**src/rtl/ir_report_decoder.sv**
```systemverilog
// IR camera extended-mode report decoder: collects one report byte per strobe, decodes the four
// blob slots and tracks one of them, flagging loss of track after a run of empty reports.
module ir_report_decoder #(
    parameter int unsigned REPORT_BYTES = 16,
    parameter int unsigned TRACK_BLOB   = 0,
    parameter int unsigned LOST_FRAMES  = 8
) (
    input  logic       clk,
    input  logic       reset,
    input  logic       frame_start,
    input  logic [7:0] byte_in,
    input  logic       byte_valid,
    output logic [9:0] x,
    output logic [9:0] y,
    output logic [3:0] size,
    output logic [3:0] blob_mask,
    output logic       pos_valid,
    output logic       frame_done,
    output logic       lost
);
    localparam int unsigned CntW     = $clog2(REPORT_BYTES);
    localparam int unsigned NumBlobs = 4;
    localparam int unsigned BufBytes = NumBlobs * 3;
    localparam logic [1:0]  TrackIdx = 2'(TRACK_BLOB);
    localparam logic [7:0]  MissMax  = 8'(LOST_FRAMES);

    typedef enum logic [1:0] {StIdle, StCollect, StDecode} state_e;

    state_e            state_q, state_d;
    logic [CntW-1:0]   cnt_q, cnt_d;
    logic [CntW-1:0]   wr_idx;
    logic              buf_we;
    logic [7:0]        buf_q [BufBytes];
    logic [9:0]        x_q, x_d, y_q, y_d;
    logic [3:0]        size_q, size_d, mask_q, mask_d;
    logic              pos_valid_q, pos_valid_d, frame_done_q, frame_done_d, lost_q, lost_d;
    logic [7:0]        miss_q, miss_d;

    logic [NumBlobs-1:0] blob_valid;
    logic [9:0]          dec_x [NumBlobs];
    logic [9:0]          dec_y [NumBlobs];
    logic [3:0]          dec_s [NumBlobs];

    for (genvar n = 0; n < NumBlobs; n++) begin : g_blob
        assign blob_valid[n] = ~((buf_q[3*n] == 8'hFF) && (buf_q[3*n+1] == 8'hFF)
                                 && (buf_q[3*n+2] == 8'hFF));
        assign dec_x[n] = {buf_q[3*n+2][5:4], buf_q[3*n]};
        assign dec_y[n] = {buf_q[3*n+2][7:6], buf_q[3*n+1]};
        assign dec_s[n] = buf_q[3*n+2][3:0];
    end

    assign wr_idx = cnt_q - CntW'(1);

    always_comb begin
        state_d      = state_q;
        cnt_d        = cnt_q;
        buf_we       = 1'b0;
        x_d          = x_q;
        y_d          = y_q;
        size_d       = size_q;
        mask_d       = mask_q;
        pos_valid_d  = 1'b0;
        frame_done_d = 1'b0;
        miss_d       = miss_q;
        lost_d       = lost_q;
        unique case (state_q)
            StIdle: begin
                if (frame_start) begin
                    state_d = StCollect;
                    cnt_d   = '0;
                end
            end
            StCollect: begin
                if (frame_start) begin
                    cnt_d = '0;
                end else if (byte_valid) begin
                    // Header and trailing bytes are counted but never stored.
                    buf_we = (cnt_q >= CntW'(1)) && (cnt_q <= CntW'(BufBytes));
                    if (cnt_q == CntW'(REPORT_BYTES - 1)) begin
                        state_d = StDecode;
                        cnt_d   = '0;
                    end else begin
                        cnt_d = cnt_q + CntW'(1);
                    end
                end
            end
            StDecode: begin
                frame_done_d = 1'b1;
                mask_d       = blob_valid;
                if (blob_valid[TrackIdx]) begin
                    x_d         = dec_x[TrackIdx];
                    y_d         = dec_y[TrackIdx];
                    size_d      = dec_s[TrackIdx];
                    pos_valid_d = 1'b1;
                    miss_d      = '0;
                    lost_d      = 1'b0;
                end else begin
                    if (miss_q < MissMax) miss_d = miss_q + 8'd1;
                    lost_d = (miss_d == MissMax);
                end
                state_d = frame_start ? StCollect : StIdle;
                cnt_d   = '0;
            end
            default: state_d = StIdle;
        endcase
    end

    always_ff @(posedge clk) begin
        if (!reset) begin
            state_q      <= StIdle;
            cnt_q        <= '0;
            x_q          <= '0;
            y_q          <= '0;
            size_q       <= '0;
            mask_q       <= '0;
            pos_valid_q  <= 1'b0;
            frame_done_q <= 1'b0;
            miss_q       <= MissMax;
            lost_q       <= 1'b1;
        end else begin
            state_q      <= state_d;
            cnt_q        <= cnt_d;
            x_q          <= x_d;
            y_q          <= y_d;
            size_q       <= size_d;
            mask_q       <= mask_d;
            pos_valid_q  <= pos_valid_d;
            frame_done_q <= frame_done_d;
            miss_q       <= miss_d;
            lost_q       <= lost_d;
        end
    end

    // Buffer needs no reset: a decode only happens after all of it has been rewritten.
    always_ff @(posedge clk) begin
        if (reset && buf_we) buf_q[wr_idx] <= byte_in;
    end

    assign x          = x_q;
    assign y          = y_q;
    assign size       = size_q;
    assign blob_mask  = mask_q;
    assign pos_valid  = pos_valid_q;
    assign frame_done = frame_done_q;
    assign lost       = lost_q;
endmodule
```
**config.mk**
```make
export PLATFORM = ihp-sg13g2
export DESIGN_NAME = ir_report_decoder
export DESIGN_NICKNAME = d
export VERILOG_FILES = /design/src/rtl/ir_report_decoder.sv
export SDC_FILE = /design/constraint.sdc
export NUM_CORES = 1
export LEC_CHECK = 0
export BUFFER_PORTS_ARGS = -buffer_cell sg13g2_buf_4
export CAP_MARGIN = 20
export CORE_MARGIN = 22
export CORE_UTILIZATION = 60
export DETAILED_ROUTE_END_ITERATION = 8
export PLACE_DENSITY = 0.94
export SLEW_MARGIN = 20
export SYNTH_ARGS = -nofsm -noshare
export SYNTH_HDL_FRONTEND = slang
export SYNTH_SLANG_ARGS = --single-unit
```
**constraint.sdc**
```tcl
create_clock -name clk -period 2.25 [get_ports clk]
set_input_delay 0.3375 -clock clk [delete_from_list [all_inputs] [get_ports clk]]
set_output_delay 0.3375 -clock clk [all_outputs]
set_load 0.02 [all_outputs]
```
# Word level (Yosys, flattened, before mapping)

Memory sizes are Yosys's and may differ from the RTL's.
Cells that the tools add are included.

Logic and storage cells: 81
Input bits: 12
Memory bits (writable): 96
Output and inout port bits: 31
Memories kept: 1
Flip-flop bits (word level): 45

Bitwise operators: 4
Add/subtract/negate cells: 3
Mux-type cells: 23
Magnitude comparators: 3
Equal/unequal tests: 21
Reduce and logical (&&, ||, !) cells: 16

Memories:

| name  | words | width | read ports | clocked after memory_dff | wr ports | RTL line | RTL |
|---|---|---|---|---|---|---|---|
| buf_q | 12    | 8     | 12         | 0                        | 1        | 33       | `logic [7:0] buf_q [BufBytes];` |

Operators with widths:

| kind                | count |
|---|---|
| $eq 8x8->1 const B  | 12 |
| $mux 8              | 4 |
| $mux 4              | 4 |
| $pmux 4 s3          | 1 |
| $logic_and 1x1->1   | 10 |
| $mux 1              | 9 |
| $add 8x1->8 const B | 1 |
| $eq 8x4->1 const B  | 1 |
| $lt 8x4->1 const B  | 1 |
| $mux 2              | 4 |
| $ne 2x2->1 const B  | 4 |
| $pmux 2 s3          | 1 |
| $add 4x1->4 const B | 1 |
| $eq 4x4->1 const B  | 1 |
| $ge 4x1->1 const B  | 1 |
| $le 4x4->1 const B  | 1 |
| $not 1->1           | 4 |
| $reduce_and 2->1    | 2 |
| $reduce_and 4->1    | 1 |
| $sub 4x1->4 const B | 1 |
| $ne 3x3->1 const B  | 1 |
| $reduce_and 3->1    | 1 |
| $reduce_bool 3->1   | 1 |
| $eq 2x1->1 const B  | 1 |
| 2 further kinds     | 2 |

# Depth between registers and ports, before layout

Gate-level depths: netlist (run 1).

Word-level depth: 8
Gate-level depth with buffers: 7
Depth with buffers taken out: 4

# Worst setup path after synthesis (run 1)

No wires, ideal clock.

Kind: in2reg
Start: in reset
End: mem buf_q[6][0]
Setup time: 122 ps
Stages: 6
Slack: 977 ps
Arrival time: 1151 ps
Buffers on the path: 2
Required time: 2128 ps
Cells stage by stage: buf_8 > nand3_1 > or4_1 > nor2_1 > buf_8 > mux2_1

Cells in the longest elaborated chain, start to end: 3

Ends and longest elaborated chain:

| what                         | RTL line | RTL |
|---|---|---|
| start, declared              | 9        | `input logic reset,` |
| $logic_and 1x1->1            | 136      | `if (reset && buf_we) buf_q[wr_idx] <= byte_in;` |
| $mux 1                       | 136      |  |
| $mux 1 (not written as such) | 136      |  |
| end, declared                | 33       |  |

Every way passes these cells.

# Final worst setup path (run 1)

Start: reg state_q[1]
End: mem buf_q[7][0]

Cells in the longest elaborated chain, start to end: 5

Ends and longest elaborated chain:

| what                         | RTL line | RTL |
|---|---|---|
| start, declared              | 29       | `state_e state_q, state_d;` |
| start signal, assigned       | 110      | `state_q <= StIdle;` |
| start signal, assigned       | 121      | `state_q <= state_d;` |
| $eq 2x1->1                   | 66       | `unique case (state_q)` |
| $mux 1                       | 66       |  |
| $logic_and 1x1->1            | 136      |  |
| $mux 1                       | 136      |  |
| $mux 1 (not written as such) | 136      |  |

Every way passes these cells.

==> results of run 1 <==
-- metrics by stage --
step / hold slack [ns] / total power (uW) / utilization / setup slack (ns) / instances
2_1_floorplan: 0.262 / 3500 / - / 0.977 / 640
3_5_place_dp: 0.282 / 3530 / 0.685 / 0.592 / 673
5_1_grt: 0.0812 / 5440 / 0.734 / 0.579 / 735
6_report: 0.0920 / 5290 / 0.734 / 0.661 / 735
4_1_cts: 0.0763 / 5300 / 0.734 / 0.675 / 735
3_3_place_gp: 0.276 / 3530 / 0.685 / 0.660 / 673
-- final cells by class --
class | instances | area [sq um] | area share
clock inverters | 13 | 70.8 | 0.00514
tie cells | 141 | 1020 | 0.0744
inverters | 14 | 76.2 | 0.00554
repair buffers | 74 | 842 | 0.0612
clock buffers | 49 | 856 | 0.0622
flip-flops and latches | 141 | 6910 | 0.502
multi-input cells | 303 | 3980 | 0.290
-- layout by cell type (no fill, tap or decap), drive strengths merged --
cell	count
dfrbpq	141
tiehi	141
buf	123
mux2	121
and2	52
nand4	32
inv	27
nor3	18
nand2	13
o21ai	12
nor2	10
a21oi	10
nor4	10
nand3	9
nand2b	3
nor2b	3
or2	2
or4	2
and4	2
nand3b	2
a221oi	1
and3	1
-- power groups by stage --
stage	Combinational, uW	Sequential, uW	Clock [uW]
floorplan	61.2	3440	0
global placement	87.1	3440	0
global route	108	3400	1930
detailed placement	89.5	3440	0
finish	96.3	3400	1800
CTS	89.8	3400	1810
-- state kept, by name (all words and copies together), names as in the netlist --
signal      flops
buf_q          96
x              10
y              10
miss_q          8
blob_mask       4
cnt_q           4
size            4
state_q         2
frame_done      1
lost            1
pos_valid       1
-- worst max-delay path, delay by kind of cell, from the launching register on --
family,cells,cell delay [ns]
muxes,1,0.24
and+or+nand+nor,3,0.92
DFF,1,0.18
buffers and inverters,1,0.13
-- routing by layer --
metal	GRT usage	vias to the layer above	part of all wire
Metal1	-	2190	-
Metal2	0.211	1916	0.54
Metal3	0.123	138	0.42
Metal4	0.00244	0	0.046
Metal5	0	-	0
-- cell families (layout without fill, tap and decap cells) --
group | count (synthesis) | in the layout
flops | 141 | 141
simple gates | 159 | 159
buf+inv | 55 | 150
mux | 121 | 121
compound gates | 23 | 23
other cells | 1 | 141
-- path summary, 6_finish.rpt --
| kind | cells after the start | end | slack [ns] |
|---|---|---|---|
| worst min-delay path | 3 | blob_mask[0] | 0.09 |
| worst min register to register | 2 | miss_q[6] | 0.29 |
| worst max register to register | 5 | buf_q[7][0] | 0.66 |
| worst max-delay path | 5 | buf_q[7][0] | 0.66 |
==> results by group, run 1 <==
Status
  • Outcome: finished, violations left
  • Violated checks: max-fanout violations

Floorplanning
  • Core area: roughly 0.019 sq mm
  • Tap Cells: 0
  • Die ar.: between 0.03 and 0.04 sq mm
  • I/O pin total: 43
  • Initial Util: 0.610
  • Site row count: 36
  • Die H: 182 microns
  • Die width: approximately 180 microns

GRT
  • GRT overflow: 0
  • Gr usage total: 0.0814
  • Initial antenna violation count: 0
  • Vias in the first global route: 4523
  • First-pass GRT wire length: 31.1 mm
  • Largest net degree at the start of global routing: 17

Power
  • Comb pwr share: 0.018
  • Sequential power share: 0.642
  • Total net switching power: ~800 uW
  • Net Sw Frac: 0.152
  • Clock power share: 0.340
  • Leakage: 0.407 uW
  • Pwr dens: 385 mW/mm^2
  • Int Power: around 4500 uW
  • Max VDD drop: ~0.007 V

Place
  • DP Wirelength: 14.1 mm
  • Placed Area: 0.0128 sq mm
  • Port bufs: 42
  • Routability cong.: between 0.5 and 0.6

Final layout
  • Final Cell Area: 0.0138 sq mm
  • Ant. Diodes: 0
  • Filler cells: 745
  • Layout cell share with drive strength beyond 1: 0.133
  • Nets: approximately 740
  • Layout area overhead: 20.3%

Route
  • Metal4 wire len: 894 microns
  • DR WL Metal3: 8.11 mm
  • Drt first pass iters: 4
  • Routed WL per cell: around 26 microns
  • Vias per inst: 5.77
  • Antenna Nets Post-Route: 0
  • # DRC: 0
  • Via Count: roughly 4200
  • Final wirelength: 19.4 mm
  • Metal2 Wirelength: 10.4 mm
  • Initial drt markers: 155

Yosys
  • Synth Flop Type: dfrbpq_1
  • Count leader, synth: dfrbpq_1
  • Post-synthesis area per instance: 22.9 sq um
  • Xor/xnor share of the synthesized area: 0
  • Commonest cells post-synth: 141 x dfrbpq_1, 121 x mux2_1, 52 x and2_1
  • Synth top area share: 0.604
  • Post-synthesis mux area share: 0.192
  • Sequential fraction of the synthesis area: 0.604
  • Largest area contributor in the netlist: dfrbpq_1
  • Syn. warnings: 1
  • Main combinational cell family by area after synthesis: multiplexers
  • Area contributors post-synth: dfrbpq_1 60%, mux2_1 19%, and2_1 4.1%
  • Simple-gate portion of the synthesized area: 0.138
  • Yosys reg bits: 141
  • Yosys cell types: 27
  • Compound-Gate Fraction of Synth Area: 0.0187
  • Post-Syn Area: 0.0114 sq mm
  • Post-synthesis cell count: 500

Clocking
  • Register clock-pin slew on the reported worst setup and hold paths: 0.04 ns
  • Postcts setup bufs: 0
  • # clock sinks: 141
  • Longest Clk Path Bufs: 3
  • Number of H-tree levels: 5
  • Num CTS Buffers: 49
  • Hold-fix buffers, CTS: 0
  • PostCTS Resize Cnt: 0
  • CTS tree: done
  • Root buf cell: buf_4
  • Clk Latency, worst-skew pair: between 0.4 and 0.5 ns

Worst setup path
  • CP endpoint kind: flop
  • Slowest stage delay, CP: about 0.47 ns
  • CP startpoint kind: flop
  • CP Max Fanout: 8
  • Worst setup path start: state_q[1]
  • Setup CP Type: flop to flop
  • Worst Path Arrival: between 1.5 and 2 ns
  • Critical path cell sequence: buf_1, or2_1, nor4_2, nand3_1, mux2_1
  • R2r startpoint: state_q[1]
  • Slowest CP cell: nand3_1
  • Required time of the critical path: 2.55 ns

Hold path
  • Hold wc startpoint: reset
  • Hold crit path type: input pin to flop

Timing
  • Unrepaired setup endpoints after global routing: false
  • Final-report hold violation count: 0
  • Fmax: about 630 MHz
  • Setup_tns: 0 ns
  • Fin crit share: 0.706
  • Final Setup Violations: 0
  • Minimum clock period: 1.59 ns
  • Max-fanout violation count: 1
  • Slew @ Worst Pin: 0.533 ns
  • Rel. slew slack: 0.787
  • Final Skew: 0.0106 ns
  • Final Max Slew Viols: 0

Run
  • Max-capacitance violation count: 0
No activity file was read; power rests on OpenSTA's default activity.
==> run 2, diff against run 1 <==
--- a/config.mk
+++ b/config.mk
@@ -8,9 +8,9 @@
 export BUFFER_PORTS_ARGS = -buffer_cell sg13g2_buf_4
 export CAP_MARGIN = 20
 export CORE_MARGIN = 22
-export CORE_UTILIZATION = 60
+export CORE_UTILIZATION = 59
 export DETAILED_ROUTE_END_ITERATION = 8
-export PLACE_DENSITY = 0.94
+export PLACE_DENSITY = 0.92
 export SLEW_MARGIN = 20
 export SYNTH_ARGS = -nofsm -noshare
 export SYNTH_HDL_FRONTEND = slang
==> constraint.sdc (replaced) <==
create_clock -name clk -period 1.55 [get_ports clk]
set_input_delay 0.2325 -clock clk [delete_from_list [all_inputs] [get_ports clk]]
set_output_delay 0.2325 -clock clk [all_outputs]
set_load 0.02 [all_outputs]
==> run 2 against run 1 <==
The run still ends with max-fanout violations unresolved. Via count is 0.99% higher. Power rose by 79%. Core utilization increased by 3.6 points. Design area is 5.7% higher. Sequential power is 46% higher.
==> results by group, run 2 (synthesis gave the netlist of run 1 again) <==
Status
  • Outcome: finished, violations left
  • Violated checks: max-fanout violations

Route
  • # DRC: 0
  • Drt first pass iters: 4
  • Final wirelength: 20.3 mm
  • Via Count: 4286
  • Vias per inst: roughly 5.7
  • Routed WL per cell: 27.0 microns
  • Initial drt markers: 254
  • Antenna Nets Post-Route: 0

Power
  • Comb pwr share: 0.015
  • Design Power: ~9500 uW
  • Total net switching power: ~1400 uW
  • Int Power: 8060 uW
  • Max VDD drop: around 0.0067 V
  • Pwr dens: 651 mW/mm^2
  • Leakage: 0.396 uW
  • Clock power share: 0.462
  • Sequential power share: 0.523
  • Net Sw Frac: 0.149

Timing
  • Final-report hold violation count: 0
  • Final Setup Violations: 0
  • Hold slack: 0.0672 ns
  • Slew @ Worst Pin: 0.388 ns
  • Rel. slew slack: 0.845
  • Unrepaired setup endpoints after global routing: false
  • Final Max Slew Viols: 0
  • Final Skew: 0.0189 ns
  • Minimum clock period: 1.40 ns
  • Setup_tns: 0 ns
  • Fin crit share: 0.903
  • Max-fanout violation count: 1
  • Fmax: 715 MHz

Worst setup path
  • Worst Path Arrival: ~1.6 ns
  • CP startpoint kind: flop
  • Critical path cell sequence: nand4_1, nor4_2, buf_1, buf_1, nand4_1, o21ai_1
  • Worst R2R Setup Slack: 0.15 ns
  • Slowest CP cell: nand4_1
  • CP endpoint kind: flop
  • Slowest stage delay, CP: 0.24 ns
  • R2r endpoint: lost
  • Required time of the critical path: 1.79 ns
  • Setup CP Type: flop to flop
  • CP Max Fanout: 6
  • R2r startpoint: buf_q[2][0]
  • Worst r2r path cells: 6

Clocking
  • Root buf cell: buf_8
  • Clk Latency, worst-skew pair: 0.37 ns
  • CTS tree: done
  • Num CTS Buffers: 49
  • Longest Clk Path Bufs: 3
  • # clock sinks: between 100 and 150
  • Number of H-tree levels: 5
  • Register clock-pin slew on the reported worst setup and hold paths: around 0.03 ns

Final layout
  • Ant. Diodes: 0
  • Multi-input gate area: 0.00398 sq mm
  • Layout area overhead: 27.1%
  • Flip-flop and latch area: about 0.0069 sq mm
  • Layout cell share with drive strength beyond 1: 0.140
  • Fin cells: 752
  • Nets: 753
  • Filler cells: around 660
  • Commonest cells after routing, fill and taps aside: 141 x dfrbpq_1, 141 x tiehi, 121 x mux2_1
  • Largest reg by FF count: buf_q
  • Final Cell Area: 0.0145 sq mm
  • Max FFs per register: 96

GRT
  • Initial antenna violation count: 0
  • Largest net degree at the start of global routing: 17
  • First-pass GRT wire length: approximately 32 mm
  • Gr usage total: 0.0838
  • Vias in the first global route: 4502
  • GRT overflow: 0

Floorplanning
  • Die ar.: between 0.03 and 0.04 sq mm
  • Core area: 0.0189 sq mm
  • Initial Util: 0.606
  • I/O pin total: 43
  • Site row count: 36
  • Die width: 183 microns
  • Die H: 183 microns
  • Tap Cells: 0

Hold path
  • Worst Hold Depth: 3
  • Hold crit path type: input pin to flop
  • Hold wc startpoint: reset
  • WHS Endpoint: blob_mask[1]

Place
  • DP Wirelength: 14.2 mm
  • Routability cong.: 0.531
  • Placed Area: 0.0130 sq mm
  • Port bufs: 42
  • Placed Instances: 690

Run
  • Max-capacitance violation count: 0
## run 2: cell types whose count changed in the layout (fill, tap and decap cells not counted)
| cell | delta |
|---|---|
| buf_16 | +16 |
| buf_4 | -33 |
| buf_8 | +17 |
| buf_1 | +10 |
| buf_2 | +7 |
## run 2: per-layer routing
metal / global-route usage / wire length [microns]
Metal4: 0.00202 / 718
Metal2: 0.221 / 11300
Metal3: 0.124 / 8260
Metal5: 0 / 9
## run 2: final cells by class
| cell class | count | share of cell area |
|---|---|---|
| clock buffer | 49 | 0.103 |
| clock inverter | 13 | 0.00487 |
| sequential | 141 | 0.475 |
| inverter | 14 | 0.00524 |
| tie | 141 | 0.0704 |
| timing repair buffer | 91 | 0.0672 |
| multi-input combinational | 303 | 0.274 |
## run 2: repair_timing
item                                    4_1_cts  5_1_grt
hold buffers                                  0        0
setup buffers                                 0        0
resized for setup                             0        1
endpoints found under the setup margin        0        6
## run 2: worst max path at each step
stage                            from          end  slack [ns]  depth (start not counted)
after CTS                 buf_q[2][0]         y[4]        0.09                          6
after global routing      buf_q[0][1]         y[4]        0.04                          6
after global placement    frame_start  buf_q[6][7]        0.18                          6
final                     buf_q[2][0]         lost        0.15                          6
after detailed placement        reset  buf_q[6][7]        0.13                          6
after floorplan                 reset  buf_q[6][0]        0.38                          6
## run 2: power by group through the flow
stage | logic, uW | clock network, uW | registers (uW)
floorplan | 88.8 | 0 | 4990
global placement | 126 | 0 | 4990
detailed placement | 131 | 0 | 4990
CTS | 133 | 4390 | 4950
global route | 161 | 4570 | 4950
finish | 143 | 4370 | 4950
## run 2: through the flow
stage | utilization | worst slack [ns]
2_1_floorplan | - | 0.382
3_3_place_gp | 0.687 | 0.179
3_5_place_dp | 0.687 | 0.130
4_1_cts | 0.770 | 0.0871
5_1_grt | 0.770 | 0.0402
6_report | 0.770 | 0.151
## run 2: critical path, delay by kind of cell, from the launching register on
kind | cells | cell delay [ns]
AOI/OAI and AO/OA | 1 | 0.12
buffers and inverters | 2 | 0.35
DFF | 1 | 0.20
and+or+nand+nor | 3 | 0.60
==> run 3, diff against run 2 <==
--- a/config.mk
+++ b/config.mk
@@ -10,6 +10,7 @@
 export CORE_MARGIN = 22
 export CORE_UTILIZATION = 59
 export DETAILED_ROUTE_END_ITERATION = 8
+export MAX_ROUTING_LAYER = Metal4
 export PLACE_DENSITY = 0.92
 export SLEW_MARGIN = 20
 export SYNTH_ARGS = -nofsm -noshare
==> run 3 against run 2 <==
The run still ends with max-fanout violations unresolved. Largest cell class unchanged. Sequential cell count did not move. Worst setup slack got worse by 0.0095 ns. Global-route usage rose by 3.2 points. Core utilization did not move. Highest routed layer is now Metal4. Critical endpoint unchanged. First-iteration DRC count rose by 8.3%. Sequential power barely moved.
==> results by group, run 3 (synthesis gave the netlist of run 1 again) <==
Timing
  • Setup_tns: 0 ns
  • Fmax: 710 MHz
  • Unrepaired setup endpoints after global routing: false
  • Rel. slew slack: 0.846
  • Final Max Slew Viols: 0
  • Final Skew: approximately 0.022 ns
  • Minimum clock period: about 1.4 ns
  • Fin crit share: 0.909
  • Max-fanout violation count: 1
  • Final-report hold violation count: 0
  • Final WS setup: around 0.14 ns
  • Final Setup Violations: 0
  • Slew @ Worst Pin: 0.385 ns

Final layout
  • Fin cells: 752
  • Flip-flop and latch area: 0.00691 sq mm
  • Commonest cells after routing, fill and taps aside: 141 x dfrbpq_1, 141 x tiehi, 121 x mux2_1
  • Nets: 753
  • Filler cells: 658
  • Layout area overhead: 27.1%
  • Ant. Diodes: 0
  • Multi-input gate area: 0.00398 sq mm
  • Largest reg by FF count: buf_q
  • Max FFs per register: 96
  • Layout cell share with drive strength beyond 1: 0.140

Worst setup path
  • CP startpoint kind: flop
  • Critical path buffers and inverters: 2
  • Setup CP Type: flop to flop
  • Required time of the critical path: 1.79 ns
  • Critical path's top delay family: simple AND/OR/NAND/NOR gates
  • Worst Path Arrival: 1.65 ns
  • Slowest stage delay, CP: 0.24 ns
  • CP endpoint kind: flop
  • Critical path cell sequence: nand4_1, nor4_2, buf_1, buf_1, nand4_1, o21ai_1
  • Slowest CP cell: nand4_1
  • CP Max Fanout: 6

Place
  • Routability cong.: about 0.64
  • DP Wirelength: approximately 14 mm
  • Placed Instances: 690
  • Port bufs: 42
  • Setup WS pre-CTS: 0.130 ns

Clocking
  • Clk Latency, worst-skew pair: approximately 0.37 ns
  • Num CTS Buffers: between 40 and 50
  • Postcts setup bufs: 0
  • Longest Clk Path Bufs: 3
  • # clock sinks: between 100 and 150
  • Register clock-pin slew on the reported worst setup and hold paths: roughly 0.030 ns
  • Root buf cell: buf_8
  • CTS tree: done
  • Number of H-tree levels: 5

Route
  • Initial drt markers: 275
  • # DRC: 0
  • Antenna Nets Post-Route: 0
  • Vias per inst: about 5.7
  • Final wirelength: 20.3 mm
  • Via Count: 4279
  • Routed WL per cell: between 20 and 30 microns
  • Drt first pass iters: 4

Status
  • Outcome: finished, violations left
  • Violated checks: max-fanout violations

Power
  • Pwr dens: 651 mW/mm^2
  • Max VDD drop: 0.00669 V
  • Leakage: 0.396 uW

GRT
  • Largest net degree at the start of global routing: 17
  • Grt peak-use layer: Metal2
  • Gr usage total: 0.116
  • GRT overflow: 0
  • First-pass GRT wire length: 32.2 mm
  • Global-route Metal2 utilization: 0.221
  • Vias in the first global route: 4519
  • Initial antenna violation count: 0
  • Metal3 Use GR: 0.124
  • GR Layer Usage Metal4: 0.00189

Floorplanning
  • Site row count: 36
  • Initial Util: 0.606
  • Core area: roughly 0.019 sq mm
  • I/O pin total: 43
  • Die width: 183 microns
  • Die H: 183 microns
  • Die ar.: 0.0336 sq mm
  • Tap Cells: 0

Hold path
  • Hold crit path type: input pin to flop

Run
  • Max-capacitance violation count: 0
[run 3: worst min-delay path: stages]
cell and delay (ns):
buf_4 0.08, o21ai_1 0.05, a21oi_1 0.04
[run 3: stage by stage]
step                      total power (uW)   util  hold WS [ns]  cell area [sq um]
after CTS                             9470  0.770        0.0655              14500
after global routing                  9680  0.770        0.0437              14500
after detailed placement              5120  0.687         0.284              13000
after floorplan                       5080      -         0.262              12500
after global placement                5120  0.687         0.274              13000
final                                 9460  0.770        0.0678              14500
[run 3: metal layers]
metal,wire [microns],up-vias
Metal3,8240,125
Metal2,11300,1925
Metal5,0,-
Metal4,785,0
Metal1,-,2229
[run 3: report_power, final]
group          switching, uW  internal, uW
combinational            109          33.0
sequential              9.30          4950
clock                   1290          3080
[run 3: final timing paths]
kind | start | to | slack, ns | cells past startpoint
hold reg to reg | miss_q[5] | miss_q[5] | 0.29 | 2
hold / removal | reset | blob_mask[1] | 0.07 | 3
setup / recovery | buf_q[2][0] | lost | 0.14 | 6
setup reg to reg | buf_q[2][0] | lost | 0.14 | 6
[run 3: cell type report]
cell class | count | share of cell area
flip-flops and latches | 141 | 0.475
tie cells | 141 | 0.0704
clock buffers | 49 | 0.103
multi-input cells | 303 | 0.274
clock inverters | 13 | 0.00487
repair buffers | 91 | 0.0672
inverters | 14 | 0.00524
[run 3: repair_timing]
action | CTS | global route
setup endpoints to repair | 0 | 4
gates resized for setup | 0 | 1
hold buffers | 0 | 0
